<file path="src/rtl/store_buf_pkg.sv">
// Shared types and constants for the MEM-stage store buffer.
package store_buf_pkg;
  localparam int SB_DEPTH   = 4;
  localparam int SB_AW      = 32;
  localparam int PTR_W      = $clog2(SB_DEPTH);
  localparam int BYTE_LANES = 4;

  typedef struct packed {
    logic [SB_AW-3:0]      word_addr;
    logic [BYTE_LANES-1:0] wstrb;
    logic [31:0]           wdata;
  } sb_entry_t;
endpackage

</file>
<file path="src/rtl/store_buf_merge.sv">
// Byte-lane merge of a younger store into an already queued entry.
module store_buf_merge
  import store_buf_pkg::*;
(
  input  logic [31:0]           old_data,
  input  logic [BYTE_LANES-1:0] old_strb,
  input  logic [31:0]           new_data,
  input  logic [BYTE_LANES-1:0] new_strb,
  output logic [31:0]           merged_data,
  output logic [BYTE_LANES-1:0] merged_strb
);

  // Newer lanes overwrite older ones; untouched lanes keep the queued bytes.
  always_comb begin
    merged_strb = old_strb | new_strb;
    merged_data = old_data;
    for (int b = 0; b < BYTE_LANES; b++) begin
      if (new_strb[b]) begin
        merged_data[8*b +: 8] = new_data[8*b +: 8];
      end else begin
        merged_data[8*b +: 8] = old_data[8*b +: 8];
      end
    end
  end

endmodule

</file>
<file path="src/rtl/store_buffer.sv">
// In-order store queue with single-outstanding bus write and load conflict check.
// Optional write merging into the youngest entry is enabled by STORE_BUF_MERGE_EN.
module store_buffer
  import store_buf_pkg::*;
#(
  parameter int DEPTH = SB_DEPTH,
  parameter int AW    = SB_AW
) (
  input  logic          clk,
  input  logic          resetn,
  input  logic          st_valid,
  output logic          st_ready,
  input  logic [AW-1:0] st_addr,
  input  logic [31:0]   st_wdata,
  input  logic [3:0]    st_b_w_en,
  output logic          data_req,
  output logic          data_wr,
  output logic [AW-1:0] data_addr,
  output logic [3:0]    data_wstrb,
  output logic [31:0]   data_wdata,
  input  logic          data_addr_ok,
  input  logic          data_data_ok,
  input  logic [AW-1:0] ld_addr,
  output logic          ld_hit,
  output logic          sb_empty
);

  localparam int PW = $clog2(DEPTH);
  localparam logic [PW:0]   CNT_ZERO = (PW+1)'(0);
  localparam logic [PW:0]   CNT_ONE  = (PW+1)'(1);
  localparam logic [PW:0]   CNT_FULL = (PW+1)'(DEPTH);
  localparam logic [PW-1:0] PTR_ONE  = PW'(1);

  sb_entry_t     mem_r [DEPTH];
  logic [PW-1:0] head_r, tail_r, tail_prev_s, ld_idx_s;
  logic [PW:0]   count_r;
  logic          pend_r;
  logic [AW-3:0] st_word_s;
  logic          merge_ok_s, accept_s, enq_s, deq_s, req_s, ld_hit_s;
  sb_entry_t     head_s;
  logic          unused_s;

  assign unused_s    = ^{st_addr[1:0], ld_addr[1:0]};
  assign st_word_s   = st_addr[AW-1:2];
  assign tail_prev_s = tail_r - PTR_ONE;
  assign head_s      = mem_r[head_r];
  assign req_s       = (count_r != CNT_ZERO) && !pend_r;

`ifdef STORE_BUF_MERGE_EN
  logic [31:0]           merged_data_s;
  logic [BYTE_LANES-1:0] merged_strb_s;
  logic                  merge_s;

  store_buf_merge u_merge (
    .old_data    (mem_r[tail_prev_s].wdata),
    .old_strb    (mem_r[tail_prev_s].wstrb),
    .new_data    (st_wdata),
    .new_strb    (st_b_w_en),
    .merged_data (merged_data_s),
    .merged_strb (merged_strb_s)
  );

  // The youngest entry may only absorb a store when it is not the one on the bus.
  assign merge_ok_s = (count_r != CNT_ZERO)
                   && (mem_r[tail_prev_s].word_addr == st_word_s)
                   && ((tail_prev_s != head_r) || pend_r);
  assign merge_s    = accept_s && merge_ok_s;
`else
  assign merge_ok_s = 1'b0;
`endif

  assign st_ready = (count_r < CNT_FULL) || merge_ok_s;
  assign accept_s = st_valid && st_ready && (st_b_w_en != 4'b0000);
  assign enq_s    = accept_s && !merge_ok_s;
  assign deq_s    = req_s && data_addr_ok;

  // Pointer, occupancy and outstanding-response bookkeeping.
  always_ff @(posedge clk or negedge resetn) begin
    if (!resetn) begin
      head_r  <= PW'(0);
      tail_r  <= PW'(0);
      count_r <= CNT_ZERO;
      pend_r  <= 1'b0;
    end else begin
      if (enq_s) tail_r <= tail_r + PTR_ONE;
      if (deq_s) head_r <= head_r + PTR_ONE;
      case ({enq_s, deq_s})
        2'b10:   count_r <= count_r + CNT_ONE;
        2'b01:   count_r <= count_r - CNT_ONE;
        default: count_r <= count_r;
      endcase
      if (deq_s) begin
        pend_r <= 1'b1;
      end else if (data_data_ok) begin
        pend_r <= 1'b0;
      end
    end
  end

  // Entry payload storage; contents are only meaningful below count_r.
  always_ff @(posedge clk) begin
    if (enq_s) begin
      mem_r[tail_r] <= '{word_addr: st_word_s, wstrb: st_b_w_en, wdata: st_wdata};
`ifdef STORE_BUF_MERGE_EN
    end else if (merge_s) begin
      mem_r[tail_prev_s].wstrb <= merged_strb_s;
      mem_r[tail_prev_s].wdata <= merged_data_s;
`endif
    end
  end

  // Load conflict: any queued entry (head included until it is accepted) on the same word.
  always_comb begin
    ld_hit_s = 1'b0;
    ld_idx_s = head_r;
    for (int i = 0; i < DEPTH; i++) begin
      ld_idx_s = head_r + PW'(i);
      if (((PW+1)'(i) < count_r) && (mem_r[ld_idx_s].word_addr == ld_addr[AW-1:2])) begin
        ld_hit_s = 1'b1;
      end else begin
        ld_hit_s = ld_hit_s;
      end
    end
  end

  assign data_req   = req_s;
  assign data_wr    = req_s;
  assign data_addr  = {head_s.word_addr, 2'b00};
  assign data_wstrb = head_s.wstrb;
  assign data_wdata = head_s.wdata;
  assign ld_hit     = ld_hit_s;
  assign sb_empty   = (count_r == CNT_ZERO) && !pend_r;

endmodule

</file>
<file path="config.mk">
export PLATFORM = ihp-sg13g2
export DESIGN_NAME = store_buffer
export DESIGN_NICKNAME = d
export VERILOG_FILES = /design/src/rtl/store_buf_pkg.sv /design/src/rtl/store_buf_merge.sv /design/src/rtl/store_buffer.sv
export SDC_FILE = /design/constraint.sdc
export NUM_CORES = 1
export LEC_CHECK = 0
export BUFFER_PORTS_ARGS = -buffer_cell sg13g2_buf_4
export CAP_MARGIN = 30
export CORE_ASPECT_RATIO = 1.75
export CORE_UTILIZATION = 35
export CTS_CLUSTER_DIAMETER = 40
export DETAILED_ROUTE_END_ITERATION = 10
export GPL_ROUTABILITY_DRIVEN = 0
export PLACE_DENSITY_LB_ADDON = 0.2
export SYNTH_ARGS = -nofsm -noshare
export SYNTH_HDL_FRONTEND = slang
export SYNTH_SLANG_ARGS = --single-unit
</file>
<file path="constraint.sdc">
create_clock -name clk -period 1.7 [get_ports clk]
set_input_delay 0.085 -clock clk [delete_from_list [all_inputs] [get_ports clk]]
set_output_delay 0.085 -clock clk [all_outputs]
set_load 0.05 [all_outputs]
</file>
# After elaboration in Yosys (flattened, before gate mapping)
# Memory sizes are Yosys's and may differ from the RTL's.
# Index checks and enable logic that the tools add are counted.
[op_classes]
shift = 0
n_reduce_logical = 15
addsub = 6
muxes = 9
bitwise_logic = 0
n_mul = 0
div_mod_pow = 0
order_cmp = 5
n_eq_ne = 6
[ops]
columns = ["cell", "count"]
rows = [
  ["30-bit == test", 4],
  ["1-bit logical AND", 9],
  ["1-bit two-way mux", 8],
  ["1-bit by 3-bit less-than comparator with 1-bit output, first input constant", 2],
  ["2-bit by 3-bit less-than comparator with 1-bit output, first input constant", 2],
  ["3-bit case mux with 2 select lines", 1],
  ["2-bit by 1-bit adder with 2-bit output, second input constant", 2],
  ["2-bit adder, second input constant", 2],
  ["2-bit nonzero test", 2],
  ["4-bit nonzero test", 1],
  ["3-bit by 1-bit adder with 3-bit output, second input constant", 1],
  ["3-bit zero test", 1],
  ["3-bit less-than comparator, second input constant", 1],
  ["3-bit nonzero test", 1],
  ["3-bit by 1-bit subtractor with 3-bit output, second input constant", 1],
  ["2-bit by 1-bit == test with 1-bit output, second input constant", 1],
  ["2-bit == test, second input constant", 1],
  ["1-bit zero test", 1],
]
[word_totals]
ramBits = 264
input_bits = 105
latch_bits = 0
out_inout_bits = 73
elab_cells = 46
romBits = 0
n_memories = 1
regBits = 8
[memory_table]
columns = ["name", "words", "width", "read_ports", "rd_ports_with_merged_regs", "wr", "line_no", "rtl"]
rows = [
  ["mem_r", 4, 66, 4, 0, 1, "store_buffer.sv:34", "sb_entry_t mem_r [DEPTH];"],
]

# Depth between registers and ports, before layout
# Gate-level depths: netlist of the first run.
# An unclocked memory read counts as a cell.
[depth]
ltp_word = 7
ltp_mapped = 11

# Worst setup path before layout of the first run
# Ideal clock, no wire load.
[synth_path]
path_type = "register -> output"
from = "reg head_r[1]"
to = "out ld_hit"
path_buffers = 3
required_time_ps = 1615
setup_slack_ps = -102
path_stages_with_launch = 11
arrival_ps = 1717
path_cell_list = "dfrbpq_1 -> buf_8 -> buf_16 -> buf_8 -> mux2_1 -> nor2_1 -> a21oi_1 -> xnor2_1 -> nor4_1 -> nand4_1 -> nand4_1"
[synth_between]
elab_chain_cells = 7
word_cells_on_any_way = 16
cone_classes = "add/sub (3); eq/ne (4); mux (4); reduce/logical (4); memory (1)"
[synth_lines]
columns = ["element", "line_no", "rtl"]
rows = [
  ["start, declared", "store_buffer.sv:35", "logic [PW-1:0] head_r, tail_r, tail_prev_s, ld_idx_s;"],
  ["start signal, assigned", "store_buffer.sv:86", "if (deq_s) head_r <= head_r + PTR_ONE;"],
  ["memory 4 x 66 bit", "--", ""],
  ["via data_addr[18]", "store_buffer.sv:18", "output logic [AW-1:0] data_addr,"],
  ["30-bit == test", "store_buffer.sv:118", "if (((PW+1)'(i) < count_r) && (mem_r[ld_idx_s].word_addr == ld_addr[AW-1:2])) begin"],
  ["1-bit logical AND", "store_buffer.sv:118", ""],
  ["1-bit two-way mux (4 in a row)", "store_buffer.sv:118", ""],
  ["end, declared", "store_buffer.sv:24", "output logic ld_hit,"],
]
# The timed path passes the listed nets, and every way through them passes these cells.

# Worst setup path in the final report of the first run
[layout_path]
from = "reg head_r[1]"
to = "out ld_hit"
[layout_between]
elab_chain_cells = 7
word_cells_on_any_way = 16
cone_classes = "add/sub (3); eq/ne (4); mux (4); reduce/logical (4); memory (1)"
[layout_lines]
columns = ["element", "line_no"]
rows = [
  ["2-bit by 1-bit adder with 2-bit output or memory 4 x 66 bit (tied branches)", "--"],
  ["memory 4 x 66 bit (*)", "--"],
  ["30-bit == test or 1-bit logical AND (tied branches)", "store_buffer.sv:118"],
  ["1-bit logical AND or 1-bit two-way mux (tied branches)", "store_buffer.sv:118"],
  ["1-bit two-way mux (2 in a row)", "store_buffer.sv:118"],
  ["1-bit two-way mux (*)", "store_buffer.sv:118"],
]
# Every way passes the cells marked *; elsewhere a longest branch is shown, timed or not.

==> run_summary.xml, run 1 <==
<?xml version="1.0" encoding="UTF-8"?>
<metrics>
  <group name="drt">
    <metric name="drc_violations_left" unit="">0</metric>
    <metric name="dr.first_iter.drc_count" unit="">840</metric>
    <metric name="drtAntennaViolNets" unit="">0</metric>
    <metric name="via_per_inst" unit="">5.964</metric>
    <metric name="dr_total_vias" unit="">12210</metric>
    <metric name="wire_per_inst" unit="µm">35.52</metric>
    <metric name="routed_wirelength" unit="µm">72740</metric>
    <metric name="drt_pre_antenna_iters" unit="">5</metric>
  </group>
  <group name="yosys">
    <metric name="synthMostInstantiatedCell" unit="">sg13g2_mux2_1</metric>
    <metric name="syn-mean-instance-area" unit="µm²">22.63</metric>
    <metric name="ys_dominant_reg_cell" unit="">sg13g2_dfrbpq_1</metric>
    <metric name="synth_top_cells_by_count" unit="">sg13g2_mux2_1 (416), sg13g2_dfrbpq_1 (272), sg13g2_xnor2_1 (97)</metric>
    <metric name="synthDistinctLibCells" unit="">37</metric>
    <metric name="synth_simple_gate_area_share" unit="">0.05437</metric>
    <metric name="ys.warnings.count" unit="">1</metric>
    <metric name="post_synth_instance_area" unit="µm²">28840</metric>
    <metric name="synth_compound_area_frac" unit="">0.03420</metric>
    <metric name="muxShareOfSynthArea" unit="">0.3353</metric>
    <metric name="portion_of_the_post_synthesis_area_used_by_sequential_elements" unit="">0.4621</metric>
    <metric name="netlist_instances" unit="">1274</metric>
    <metric name="ys_seq_elements" unit="">272</metric>
    <metric name="dominant_combinational_cell_family_by_area_after_synthesis" unit="">multiplexers</metric>
    <metric name="post-synth-top-area-cell" unit="">sg13g2_dfrbpq_1</metric>
    <metric name="synth.area.top_cells" unit="">sg13g2_dfrbpq_1 (46%), sg13g2_mux2_1 (26%), sg13g2_mux4_1 (6.9%)</metric>
    <metric name="synthXorXnorAreaFrac" unit="">0.05135</metric>
    <metric name="post-synth-top-area-fraction" unit="">0.4621</metric>
  </group>
  <group name="floorplanning">
    <metric name="io-pin-count" unit="">178</metric>
    <metric name="floorplan_core_area" unit="µm²">81830</metric>
    <metric name="die_x" unit="µm">252.0</metric>
    <metric name="dieArea" unit="µm²">104500</metric>
    <metric name="taps" unit="">0</metric>
    <metric name="placement_rows" unit="">100</metric>
    <metric name="die_span_in_y" unit="µm">414.7</metric>
    <metric name="initial_utilization" unit="">0.3524</metric>
  </group>
  <group name="timing">
    <metric name="setup_ws_final" unit="ps">-369.7</metric>
    <metric name="final_min_period_over_clock_period" unit="">1.217</metric>
    <metric name="finalWorstPathRequiredPeriod" unit="ps">2070</metric>
    <metric name="final_setup_viols" unit="">1</metric>
    <metric name="timing.max_slew.rel_slack" unit="">0.8820</metric>
    <metric name="finClkSkew" unit="ps">11.32</metric>
    <metric name="slew_viol_final" unit="">0</metric>
    <metric name="achievable-frequency" unit="MHz">483.2</metric>
    <metric name="setup_repair_after_global_routing_missed_its_margin" unit="">true</metric>
    <metric name="timing_worst_slew_pin_value" unit="ps">295.9</metric>
    <metric name="timing_hold_violations_final" unit="">0</metric>
    <metric name="pins_over_their_fanout_limit" unit="">0</metric>
    <metric name="setup_total_negative_slack" unit="ps">-369.7</metric>
  </group>
  <group name="power">
    <metric name="cellLeakagePower" unit="nW">2981</metric>
    <metric name="vdd_drop_max" unit="mV">11.77</metric>
    <metric name="design_power_total" unit="W">0.04177</metric>
    <metric name="power.density" unit="nW/µm²">1066</metric>
    <metric name="power.switching" unit="W">0.01342</metric>
    <metric name="power.clock.fraction" unit="">0.193</metric>
    <metric name="seq_power_share" unit="">0.348</metric>
    <metric name="p_int" unit="W">0.02835</metric>
    <metric name="switching_share" unit="">0.3212</metric>
    <metric name="power_frac_comb" unit="">0.460</metric>
  </group>
  <group name="worst_setup_path">
    <metric name="criticalPathCategory" unit="">register to primary output</metric>
    <metric name="crit_arrival" unit="ps">1980</metric>
    <metric name="r2r_setup_slack" unit="ps">370</metric>
    <metric name="critical_path.max_fanout" unit="">8</metric>
    <metric name="startpoint_kind_of_the_worst_setup_timing_path" unit="">register</metric>
    <metric name="cp-end-kind" unit="">primary output</metric>
    <metric name="worst-endpoint-required" unit="ps">1620</metric>
  </group>
  <group name="clock_network">
    <metric name="cts_made_buffers" unit="">56</metric>
    <metric name="insertion_delay" unit="ps">280</metric>
    <metric name="cts-htree-levels" unit="">3</metric>
    <metric name="clockBufferDepth" unit="">3</metric>
    <metric name="cts_sinks" unit="">272</metric>
    <metric name="clk_pin_slew_worst_paths" unit="ps">20</metric>
    <metric name="clockRootBuffer" unit="">sg13g2_buf_16</metric>
    <metric name="cts_tree" unit="">done</metric>
  </group>
  <group name="final_layout">
    <metric name="num_antenna_cells" unit="">0</metric>
    <metric name="signed_area_change_from_the_synthesized_netlist_to_the_final_layout" unit="%">35.83</metric>
    <metric name="fin_area" unit="µm²">39170</metric>
    <metric name="finish.net_count" unit="">2120</metric>
    <metric name="final_instance_count_excl_fillers" unit="">2048</metric>
    <metric name="final_layout_size_suffix_gt1_frac" unit="">0.2026</metric>
  </group>
  <group name="global_route">
    <metric name="number_of_global_route_vias_before_repair" unit="">12800</metric>
    <metric name="grt_max_degree" unit="">9</metric>
    <metric name="grt_antenna_before_repair" unit="">0</metric>
    <metric name="grt_util_all_layers" unit="">0.09073</metric>
    <metric name="global_route.overflow_total" unit="">0</metric>
    <metric name="grt_pass1_wl" unit="µm">104400</metric>
  </group>
  <group name="place">
    <metric name="dp_hpwl" unit="µm">59410</metric>
    <metric name="dpl-instance-area" unit="µm²">34530</metric>
    <metric name="preCtsSetupSlack" unit="ps">-312.7</metric>
    <metric name="placedCellCount" unit="">1881</metric>
    <metric name="numPortBuffers" unit="">171</metric>
  </group>
  <group name="hold_path">
    <metric name="hold_path.class" unit="">primary input to register</metric>
  </group>
  <group name="job">
    <metric name="max_cap_violations" unit="">0</metric>
  </group>
  <group name="outcome">
    <metric name="outcome" unit="">finished, violations left</metric>
    <metric name="violated_checks" unit="">negative setup slack</metric>
  </group>
</metrics>
[layout by cell type (no fill, tap or decap), types with 3 or more instances in the layout]
| cell type | count |
|---|---|
| sg13g2_mux2_1 | 407 |
| sg13g2_inv_2 | 12 |
| sg13g2_buf_1 | 176 |
| sg13g2_mux2_2 | 16 |
| sg13g2_and3_1 | 4 |
| sg13g2_or2_1 | 9 |
| sg13g2_nor3_1 | 10 |
| sg13g2_or4_1 | 3 |
| sg13g2_and2_1 | 13 |
| sg13g2_xnor2_1 | 97 |
| sg13g2_nor4_2 | 12 |
| sg13g2_a22oi_1 | 25 |
| sg13g2_tiehi | 264 |
| sg13g2_dlygate4sd3_1 | 68 |
| sg13g2_nand3_1 | 7 |
| sg13g2_dfrbpq_1 | 270 |
| sg13g2_nor4_1 | 7 |
| sg13g2_buf_2 | 61 |
| sg13g2_mux4_1 | 52 |
| sg13g2_a21oi_1 | 21 |
| sg13g2_a221oi_1 | 17 |
| sg13g2_a21oi_2 | 4 |
| sg13g2_nor2_1 | 45 |
| sg13g2_inv_1 | 55 |
| sg13g2_o21ai_1 | 26 |
| sg13g2_nor2_2 | 4 |
| sg13g2_buf_16 | 66 |
| sg13g2_xor2_1 | 5 |
| sg13g2_buf_4 | 188 |
| sg13g2_nor2b_1 | 5 |
| sg13g2_nand2_1 | 17 |
| sg13g2_buf_8 | 40 |
| sg13g2_nand2b_1 | 5 |
| sg13g2_nand4_1 | 20 |
| sg13g2_inv_4 | 7 |
[critical path, stage by stage (launching register included)]
cell and delay (ps):
sg13g2_dfrbpq_2 200, sg13g2_buf_8 100, sg13g2_buf_8 90, sg13g2_buf_2 100, sg13g2_mux2_1 220, sg13g2_a221oi_1 200, sg13g2_o21ai_1 220, sg13g2_nor4_2 180
sg13g2_nand4_1 140, sg13g2_nand4_1 110, sg13g2_buf_4 150
[power by group through the flow]
stage / clock network [W] / registers (W) / logic (W)
final: 0.00805 / 0.0145 / 0.0192
after global routing: 0.00843 / 0.0148 / 0.0203
after CTS: 0.00814 / 0.0146 / 0.0190
after detailed placement: 0 / 0.0146 / 0.0186
after global placement: 0 / 0.0145 / 0.0186
after floorplan: 0 / 0.0139 / 0.0124
[registers in the layout, indices dropped and copies added (netlist names)]
signal / flops
tail_r: 2
count_r: 3
pend_r: 1
mem_r: 264
head_r: 2
[through the flow]
step | util | hold WS, ps
6_report | 0.4787 | 101.6
4_1_cts | 0.4762 | 35.91
2_1_floorplan | - | 158.8
3_3_place_gp | 0.4219 | 234.1
3_5_place_dp | 0.4220 | 231.7
5_1_grt | 0.4787 | 75.36
[routing by layer]
layer / GRT usage / vias to the layer above / wire length (µm)
Metal5: 0 / - / 27
Metal4: 0.01408 / 12 / 5399
Metal3: 0.1246 / 415 / 28050
Metal2: 0.2352 / 5646 / 39270
Metal1: - / 6141 / -
[worst paths after layout]
| check | cells past startpoint | start | to |
|---|---|---|---|
| min reg2reg | 2 | pend_r | pend_r |
| max in group asynchronous | 2 | resetn | count_r[1] |
| max | 10 | head_r[1] | ld_hit |
| min | 3 | data_addr_ok | pend_r |
| min in group asynchronous | 2 | resetn | tail_r[1] |
| max reg2reg | 8 | count_r[1] | head_r[1] |
[kinds of logic (layout without fill, tap and decap cells)]
family	count (synthesis)	after routing
compound gates	93	93
buf+inv	163	673
xor+xnor	102	102
flops	272	272
mux	475	475
other cells	2	266
simple gates	167	167
[final cells by class]
class	count	area [µm²]
tie cells	266	1931
repair buffers	532	6655
fillers	4640	42660
clock inverters	24	186.9
multi-input cells	837	13840
clock buffers	67	2952
flip-flops and latches	272	13330
inverters	50	275.8
[repair_timing]
| action | CTS | global route |
|---|---|---|
| gates resized for setup | 40 | 21 |
| setup endpoints to repair | 30 | 28 |
| pin swaps | 16 | 9 |
| endpoints found under the hold margin | 264 | 0 |
| setup buffers | 2 | 6 |
| hold buffers | 68 | 0 |
Power figures use the tool's default switching activity.
==> run 2: changes to the inputs <==
--- a/config.mk
+++ b/config.mk
@@ -12,7 +12,9 @@
 export CTS_CLUSTER_DIAMETER = 40
 export DETAILED_ROUTE_END_ITERATION = 10
 export GPL_ROUTABILITY_DRIVEN = 0
+export MAX_ROUTING_LAYER = Metal4
 export PLACE_DENSITY_LB_ADDON = 0.2
 export SYNTH_ARGS = -nofsm -noshare
 export SYNTH_HDL_FRONTEND = slang
+export SYNTH_HIERARCHICAL = 1
 export SYNTH_SLANG_ARGS = --single-unit
==> run 2 against run 1 <==
Effect of this change: the flow still finishes with violations (negative setup slack); die area unchanged; via count decreased by 0.47%; global-route usage increased by 3.4 points; routed wire length about the same; first-iteration DRC count decreased by 1.3%; worst setup slack got worse by 9.1 ps; sequential share of layout area about the same; count of clock-buffer cells in the layout unchanged; clock skew decreased by 0.70 ps; register-to-register slack about the same; maximum frequency decreased by 0.44%; synthesized cell count unchanged; critical path type unchanged; critical endpoint unchanged; largest power group unchanged.
==> run_summary.xml, run 2 <==
<?xml version="1.0" encoding="UTF-8"?>
<metrics>
  <group name="floorplanning">
    <metric name="io-pin-count" unit="">178</metric>
    <metric name="placement_rows" unit="">100</metric>
    <metric name="dieArea" unit="µm²">104500</metric>
    <metric name="floorplan_core_area" unit="µm²">81830</metric>
    <metric name="taps" unit="">0</metric>
    <metric name="die_x" unit="µm">252.0</metric>
    <metric name="die_span_in_y" unit="µm">414.7</metric>
    <metric name="initial_utilization" unit="">0.3524</metric>
  </group>
  <group name="worst_setup_path">
    <metric name="criticalPathCategory" unit="">register to primary output</metric>
    <metric name="crit_arrival" unit="ps">1990</metric>
    <metric name="startpoint_kind_of_the_worst_setup_timing_path" unit="">register</metric>
    <metric name="worst-endpoint-required" unit="ps">1620</metric>
    <metric name="r2r_setup_slack" unit="ps">360</metric>
    <metric name="cp-end-kind" unit="">primary output</metric>
    <metric name="critical_path.max_fanout" unit="">8</metric>
  </group>
  <group name="yosys">
    <metric name="synthDistinctLibCells" unit="">37</metric>
    <metric name="syn-mean-instance-area" unit="µm²">22.63</metric>
    <metric name="post-synth-top-area-fraction" unit="">0.4621</metric>
    <metric name="netlist_instances" unit="">1274</metric>
    <metric name="post-synth-top-area-cell" unit="">sg13g2_dfrbpq_1</metric>
    <metric name="synth.area.top_cells" unit="">sg13g2_dfrbpq_1 (46%), sg13g2_mux2_1 (26%), sg13g2_mux4_1 (6.9%)</metric>
    <metric name="ys_dominant_reg_cell" unit="">sg13g2_dfrbpq_1</metric>
    <metric name="ys_seq_elements" unit="">272</metric>
    <metric name="post_synth_instance_area" unit="µm²">28840</metric>
    <metric name="synth_top_cells_by_count" unit="">sg13g2_mux2_1 (416), sg13g2_dfrbpq_1 (272), sg13g2_xnor2_1 (97)</metric>
    <metric name="portion_of_the_post_synthesis_area_used_by_sequential_elements" unit="">0.4621</metric>
    <metric name="ys.warnings.count" unit="">3</metric>
    <metric name="synthMostInstantiatedCell" unit="">sg13g2_mux2_1</metric>
  </group>
  <group name="final_layout">
    <metric name="register_area" unit="µm²">13330</metric>
    <metric name="layout.cells.most_common" unit="">sg13g2_mux2_1</metric>
    <metric name="mostFrequentLayoutCells" unit="">sg13g2_mux2_1 (407), sg13g2_dfrbpq_1 (270), sg13g2_tiehi (264)</metric>
    <metric name="final_layout_size_suffix_gt1_frac" unit="">0.2017</metric>
    <metric name="area_taken_by_multi_input_logic_gates" unit="µm²">13830</metric>
    <metric name="signed_area_change_from_the_synthesized_netlist_to_the_final_layout" unit="%">35.76</metric>
    <metric name="biggestRegsByFlops" unit="">mem_r: 264 flops, count_r: 3 flops</metric>
    <metric name="finish.net_count" unit="">2120</metric>
    <metric name="regMostFlops" unit="">mem_r</metric>
    <metric name="layout.core_utilization" unit="">0.4784</metric>
    <metric name="largest_register_ffs" unit="">264</metric>
    <metric name="num_antenna_cells" unit="">0</metric>
    <metric name="n_fill_cell" unit="">4645</metric>
    <metric name="fin_area" unit="µm²">39150</metric>
  </group>
  <group name="timing">
    <metric name="finalWorstPathRequiredPeriod" unit="ps">2079</metric>
    <metric name="timing.max_slew.rel_slack" unit="">0.8809</metric>
    <metric name="setup_repair_after_global_routing_missed_its_margin" unit="">true</metric>
    <metric name="final_min_period_over_clock_period" unit="">1.223</metric>
    <metric name="finClkSkew" unit="ps">10.62</metric>
    <metric name="setup_total_negative_slack" unit="ps">-378.8</metric>
    <metric name="pins_over_their_fanout_limit" unit="">0</metric>
    <metric name="achievable-frequency" unit="MHz">481.1</metric>
    <metric name="timing_hold_violations_final" unit="">0</metric>
    <metric name="slew_viol_final" unit="">0</metric>
    <metric name="setup_ws_final" unit="ps">-378.8</metric>
    <metric name="timing_worst_slew_pin_value" unit="ps">298.7</metric>
    <metric name="final_setup_viols" unit="">1</metric>
    <metric name="whs" unit="ps">103.8</metric>
  </group>
  <group name="outcome">
    <metric name="outcome" unit="">finished, violations left</metric>
    <metric name="violated_checks" unit="">negative setup slack</metric>
  </group>
  <group name="place">
    <metric name="preCtsSetupSlack" unit="ps">-312.7</metric>
    <metric name="dp_hpwl" unit="µm">59410</metric>
    <metric name="dpl-instance-area" unit="µm²">34530</metric>
    <metric name="numPortBuffers" unit="">171</metric>
  </group>
  <group name="drt">
    <metric name="routed_wirelength" unit="µm">72790</metric>
    <metric name="drc_violations_left" unit="">0</metric>
    <metric name="via_per_inst" unit="">5.936</metric>
    <metric name="wire_per_inst" unit="µm">35.54</metric>
    <metric name="drtAntennaViolNets" unit="">0</metric>
    <metric name="dr.first_iter.drc_count" unit="">829</metric>
    <metric name="dr_total_vias" unit="">12160</metric>
    <metric name="drt_pre_antenna_iters" unit="">5</metric>
  </group>
  <group name="global_route">
    <metric name="number_of_global_route_vias_before_repair" unit="">12900</metric>
    <metric name="grt_pass1_wl" unit="µm">104600</metric>
    <metric name="grt_antenna_before_repair" unit="">0</metric>
    <metric name="global_route.overflow_total" unit="">0</metric>
    <metric name="grt_util_all_layers" unit="">0.1247</metric>
    <metric name="grt_max_degree" unit="">9</metric>
  </group>
  <group name="clock_network">
    <metric name="clockRootBuffer" unit="">sg13g2_buf_16</metric>
    <metric name="cts_sinks" unit="">272</metric>
    <metric name="clockBufferDepth" unit="">3</metric>
    <metric name="cts-htree-levels" unit="">3</metric>
    <metric name="clk_pin_slew_worst_paths" unit="ps">20</metric>
    <metric name="cts_tree" unit="">done</metric>
    <metric name="cts_made_buffers" unit="">56</metric>
    <metric name="insertion_delay" unit="ps">280</metric>
  </group>
  <group name="power">
    <metric name="power.density" unit="nW/µm²">1066</metric>
    <metric name="vdd_drop_max" unit="mV">11.75</metric>
    <metric name="cellLeakagePower" unit="nW">2981</metric>
  </group>
  <group name="job">
    <metric name="max_cap_violations" unit="">0</metric>
  </group>
  <group name="hold_path">
    <metric name="hold_path.class" unit="">primary input to register</metric>
  </group>
</metrics>
==> run 2: final timing paths <==
| check | from | depth (start not counted) | to |
|---|---|---|---|
| min in group asynchronous | resetn | 2 | tail_r[1] |
| hold / removal | data_addr_ok | 3 | pend_r |
| max in group asynchronous | resetn | 2 | head_r[1] |
| hold reg to reg | pend_r | 2 | pend_r |
| setup / recovery | head_r[1] | 12 | ld_hit |
| setup reg to reg | count_r[1] | 8 | count_r[1] |
==> run 2: kinds of logic after synthesis <==
group	synth area share
muxes	0.3353
DFF	0.4621
and+or+nand+nor	0.05437
buffers and inverters	0.06217
xor gates and xnor gates	0.05135
AOI/OAI and AO/OA	0.03420
other	0.0005034
==> run 2: repair_timing <==
item	CTS	global route
gates cloned	0	0
pin swaps	16	6
setup buffers	2	6
endpoints found under the setup margin	30	29
gates resized for setup	40	17
hold buffers	68	0
endpoints found under the hold margin	264	0
==> run 2: area by class of cell <==
type	count	share of cell area
multi-input combinational	837	0.3533
sequential	272	0.3405
timing repair buffer	532	0.1697
clock buffer	67	0.07541
tie	266	0.04931
inverter	50	0.007045
clock inverter	24	0.004774
==> run 2: worst max-delay path, stage by stage (launching register included) <==
cell,delay (ps)
sg13g2_dfrbpq_2,200
sg13g2_buf_8,100
sg13g2_buf_2,100
sg13g2_buf_8,100
sg13g2_mux2_1,150
sg13g2_nor2_1,80
sg13g2_nor4_1,130
sg13g2_buf_2,140
sg13g2_nand4_1,200
sg13g2_a22oi_1,130
sg13g2_nand4_1,130
sg13g2_nand4_1,100
sg13g2_buf_4,150
==> run 2: where the power goes <==
group	total [W]	switching (W)	internal, W
Combinational	0.0192	0.00946	0.00970
Sequential	0.0145	0.00150	0.0130
Clock	0.00805	0.00242	0.00563
==> run 2: metrics by stage <==
step,power (W),instances
after floorplan,0.02625,1538
after global placement,0.03309,1880
after detailed placement,0.03319,1881
after CTS,0.04171,2042
after global routing,0.04354,2048
final,0.04172,2048
==> run 2: layer usage <==
layer | global-route usage | wire, µm | up-vias | part of all wire
Metal1 | - | - | 6137 | -
Metal2 | 0.2342 | 39360 | 5622 | 0.54
Metal3 | 0.1247 | 28030 | 398 | 0.39
Metal4 | 0.01525 | 5396 | 0 | 0.074
Metal5 | - | 0 | - | 0
==> run 3: changes to the inputs <==
--- a/config.mk
+++ b/config.mk
@@ -9,6 +9,7 @@
 export CAP_MARGIN = 30
 export CORE_ASPECT_RATIO = 1.75
 export CORE_UTILIZATION = 35
+export CTS_BUF_LIST = sg13g2_buf_4 sg13g2_buf_8
 export CTS_CLUSTER_DIAMETER = 40
 export DETAILED_ROUTE_END_ITERATION = 10
 export GPL_ROUTABILITY_DRIVEN = 0
==> constraint.sdc (replaced) <==
create_clock -name clk -period 1.8 [get_ports clk]
set_input_delay 0.09 -clock clk [delete_from_list [all_inputs] [get_ports clk]]
set_output_delay 0.09 -clock clk [all_outputs]
set_load 0.05 [all_outputs]
==> run 3 against run 2 <==
Effect of this change: the flow still finishes with violations (negative setup slack); routed wire length shrank 0.25%; sequential share of layout area rose by 1.7 points; via count shrank 0.76%; power is 14% lower; non-clock buffer count fell by 37; sequential cell count stayed put; critical path depth decreased by 3; register-to-register slack worse by 40 ps; worst hold slack improved by 12 ps; die area unchanged; worst setup slack got worse by 5.6 ps; utilization down 2.3 points; largest power group unchanged; highest routed layer unchanged.
==> run_summary.xml, run 3 (synthesis gave the netlist of run 2 again) <==
<?xml version="1.0" encoding="UTF-8"?>
<metrics>
  <group name="global_route">
    <metric name="global_route.overflow_total" unit="">0</metric>
    <metric name="grt_util_all_layers" unit="">0.1245</metric>
    <metric name="grt_pass1_wl" unit="µm">103800</metric>
    <metric name="grt_max_degree" unit="">9</metric>
    <metric name="grt_antenna_before_repair" unit="">0</metric>
    <metric name="number_of_global_route_vias_before_repair" unit="">12880</metric>
  </group>
  <group name="final_layout">
    <metric name="area_taken_by_multi_input_logic_gates" unit="µm²">13740</metric>
    <metric name="fin_area" unit="µm²">37230</metric>
    <metric name="signed_area_change_from_the_synthesized_netlist_to_the_final_layout" unit="%">29.12</metric>
    <metric name="largest_register_ffs" unit="">264</metric>
    <metric name="biggestRegsByFlops" unit="">mem_r: 264 flops, count_r: 3 flops</metric>
    <metric name="n_fill_cell" unit="">4771</metric>
    <metric name="layout.core_utilization" unit="">0.4550</metric>
    <metric name="finish.net_count" unit="">2082</metric>
    <metric name="final_layout_size_suffix_gt1_frac" unit="">0.1832</metric>
    <metric name="regMostFlops" unit="">mem_r</metric>
    <metric name="register_area" unit="µm²">13330</metric>
    <metric name="mostFrequentLayoutCells" unit="">sg13g2_mux2_1 (411), sg13g2_dfrbpq_1 (271), sg13g2_tiehi (264)</metric>
    <metric name="num_antenna_cells" unit="">0</metric>
    <metric name="layout.cells.most_common" unit="">sg13g2_mux2_1</metric>
  </group>
  <group name="place">
    <metric name="dpl-instance-area" unit="µm²">34080</metric>
    <metric name="preCtsSetupSlack" unit="ps">-114.8</metric>
    <metric name="dp_hpwl" unit="µm">59270</metric>
    <metric name="numPortBuffers" unit="">171</metric>
  </group>
  <group name="timing">
    <metric name="setup_repair_after_global_routing_missed_its_margin" unit="">true</metric>
    <metric name="timing_worst_slew_pin_value" unit="ps">318.8</metric>
    <metric name="achievable-frequency" unit="MHz">457.8</metric>
    <metric name="final_min_period_over_clock_period" unit="">1.214</metric>
    <metric name="final_setup_viols" unit="">1</metric>
    <metric name="timing.max_slew.rel_slack" unit="">0.8729</metric>
    <metric name="timing_hold_violations_final" unit="">0</metric>
    <metric name="finalWorstPathRequiredPeriod" unit="ps">2184</metric>
    <metric name="pins_over_their_fanout_limit" unit="">0</metric>
    <metric name="finClkSkew" unit="ps">13.37</metric>
    <metric name="setup_ws_final" unit="ps">-384.3</metric>
    <metric name="whs" unit="ps">116.3</metric>
    <metric name="slew_viol_final" unit="">0</metric>
  </group>
  <group name="hold_path">
    <metric name="hold-path-endpoint" unit="">pend_r</metric>
    <metric name="holdPathStages" unit="">3</metric>
    <metric name="hold_path.class" unit="">primary input to register</metric>
    <metric name="timing.hold.worst.start" unit="">data_addr_ok</metric>
  </group>
  <group name="drt">
    <metric name="dr.first_iter.drc_count" unit="">847</metric>
    <metric name="wire_per_inst" unit="µm">36.14</metric>
    <metric name="drt_pre_antenna_iters" unit="">5</metric>
    <metric name="dr_total_vias" unit="">12070</metric>
    <metric name="drtAntennaViolNets" unit="">0</metric>
    <metric name="routed_wirelength" unit="µm">72600</metric>
    <metric name="drc_violations_left" unit="">0</metric>
    <metric name="via_per_inst" unit="">6.005</metric>
  </group>
  <group name="worst_setup_path">
    <metric name="criticalPathCategory" unit="">register to primary output</metric>
    <metric name="crit_path_cell_trace" unit="">buf_2, buf_4, mux2_1, a221oi_1, nand4_1, a221oi_1, nand4_1, nand4_1, buf_4</metric>
    <metric name="worst_path_largest_cell_delay" unit="ps">280</metric>
    <metric name="cp_num_cells" unit="">9</metric>
    <metric name="setup.worst_path.start" unit="">head_r[1]</metric>
    <metric name="crit_path_top_delay_cell" unit="">sg13g2_a221oi_1</metric>
    <metric name="cp-end-kind" unit="">primary output</metric>
    <metric name="crit_path_frequent_cell" unit="">sg13g2_nand4_1</metric>
    <metric name="crit-reg2reg-capture" unit="">count_r[1]</metric>
    <metric name="critical_path.max_fanout" unit="">7</metric>
    <metric name="crit_arrival" unit="ps">2090</metric>
    <metric name="startpoint_kind_of_the_worst_setup_timing_path" unit="">register</metric>
    <metric name="reg2reg_depth" unit="">8</metric>
    <metric name="critPathTopFamily" unit="">compound AO/OA/AOI/OAI gates</metric>
    <metric name="worst-endpoint-required" unit="ps">1710</metric>
    <metric name="r2r_setup_slack" unit="ps">320</metric>
    <metric name="worst-path-buf-inv" unit="">3</metric>
    <metric name="reg2reg_from" unit="">count_r[1]</metric>
  </group>
  <group name="power">
    <metric name="cellLeakagePower" unit="nW">3054</metric>
    <metric name="design_power_total" unit="W">0.03582</metric>
    <metric name="vdd_drop_max" unit="mV">24.81</metric>
    <metric name="power.density" unit="nW/µm²">962.1</metric>
  </group>
  <group name="floorplanning">
    <metric name="io-pin-count" unit="">178</metric>
    <metric name="initial_utilization" unit="">0.3524</metric>
    <metric name="placement_rows" unit="">100</metric>
    <metric name="dieArea" unit="µm²">104500</metric>
    <metric name="die_x" unit="µm">252.0</metric>
    <metric name="taps" unit="">0</metric>
    <metric name="floorplan_core_area" unit="µm²">81830</metric>
    <metric name="die_span_in_y" unit="µm">414.7</metric>
  </group>
  <group name="job">
    <metric name="max_cap_violations" unit="">0</metric>
  </group>
  <group name="outcome">
    <metric name="violated_checks" unit="">negative setup slack</metric>
    <metric name="outcome" unit="">finished, violations left</metric>
  </group>
  <group name="clock_network">
    <metric name="clockRootBuffer" unit="">sg13g2_buf_8</metric>
    <metric name="cts_made_buffers" unit="">55</metric>
    <metric name="cts_sinks" unit="">272</metric>
    <metric name="insertion_delay" unit="ps">310</metric>
    <metric name="clk_pin_slew_worst_paths" unit="ps">30</metric>
    <metric name="cts-htree-levels" unit="">3</metric>
    <metric name="clockBufferDepth" unit="">3</metric>
    <metric name="cts_tree" unit="">done</metric>
  </group>
</metrics>
==> run 3: cell count changes in the layout (fill, tap and decap cells not counted), moves of 7 or more <==
cell,previous run,this run
sg13g2_buf_1,177,165
sg13g2_buf_16,66,4
sg13g2_buf_2,60,40
sg13g2_buf_4,189,196
sg13g2_buf_8,39,87
==> run 3: routing by layer <==
layer   part of all wire  GRT usage  wire [µm]  up-vias
Metal2              0.54     0.2329      38900     5542
Metal1                 -          -          -     6053
Metal4             0.085    0.01886       6190        0
Metal3              0.38     0.1222      27520      470
Metal5                 0          -          0        -
==> run 3: power by group <==
part	total, W	switching, W	internal, W
Combinational	0.0175	0.00872	0.00879
Clock	0.00460	0.00185	0.00274
Sequential	0.0137	0.00145	0.0123
==> run 3: worst max-delay path by stage <==
stage                         to
after floorplan           ld_hit
after global placement    ld_hit
after detailed placement  ld_hit
after CTS                 ld_hit
after global routing      ld_hit
final                     ld_hit
==> run 3: worst min-delay path: cells and delay by family <==
kind | cells | cell delay (ps)
AND/OR/NAND/NOR | 1 | 160
AO/OA/AOI/OAI | 1 | 80
buffers and inverters | 1 | 60
==> run 3: metrics by stage <==
step	TNS, ps	cells
floorplan	0	1538
global placement	-106.2	1842
detailed placement	-114.8	1842
CTS	-651.0	2012
global route	-496.8	2009
finish	-384.3	2009
==> run 3: area by class of cell <==
class | instances | share of cell area
clock inverters | 24 | 0.005653
repair buffers | 495 | 0.1670
multi-input cells | 837 | 0.3691
tie cells | 266 | 0.05185
flip-flops and latches | 272 | 0.3579
inverters | 50 | 0.007358
clock buffers | 65 | 0.04118
==> run 3: what timing repair did <==
| item | 4_1_cts | 5_1_grt |
|---|---|---|
| endpoints found under the setup margin | 32 | 26 |
| pin swaps | 20 | 9 |
| setup buffers | 13 | 7 |
| resized for setup | 33 | 8 |
| hold buffers | 68 | 0 |
| hold endpoints to repair | 273 | 0 |
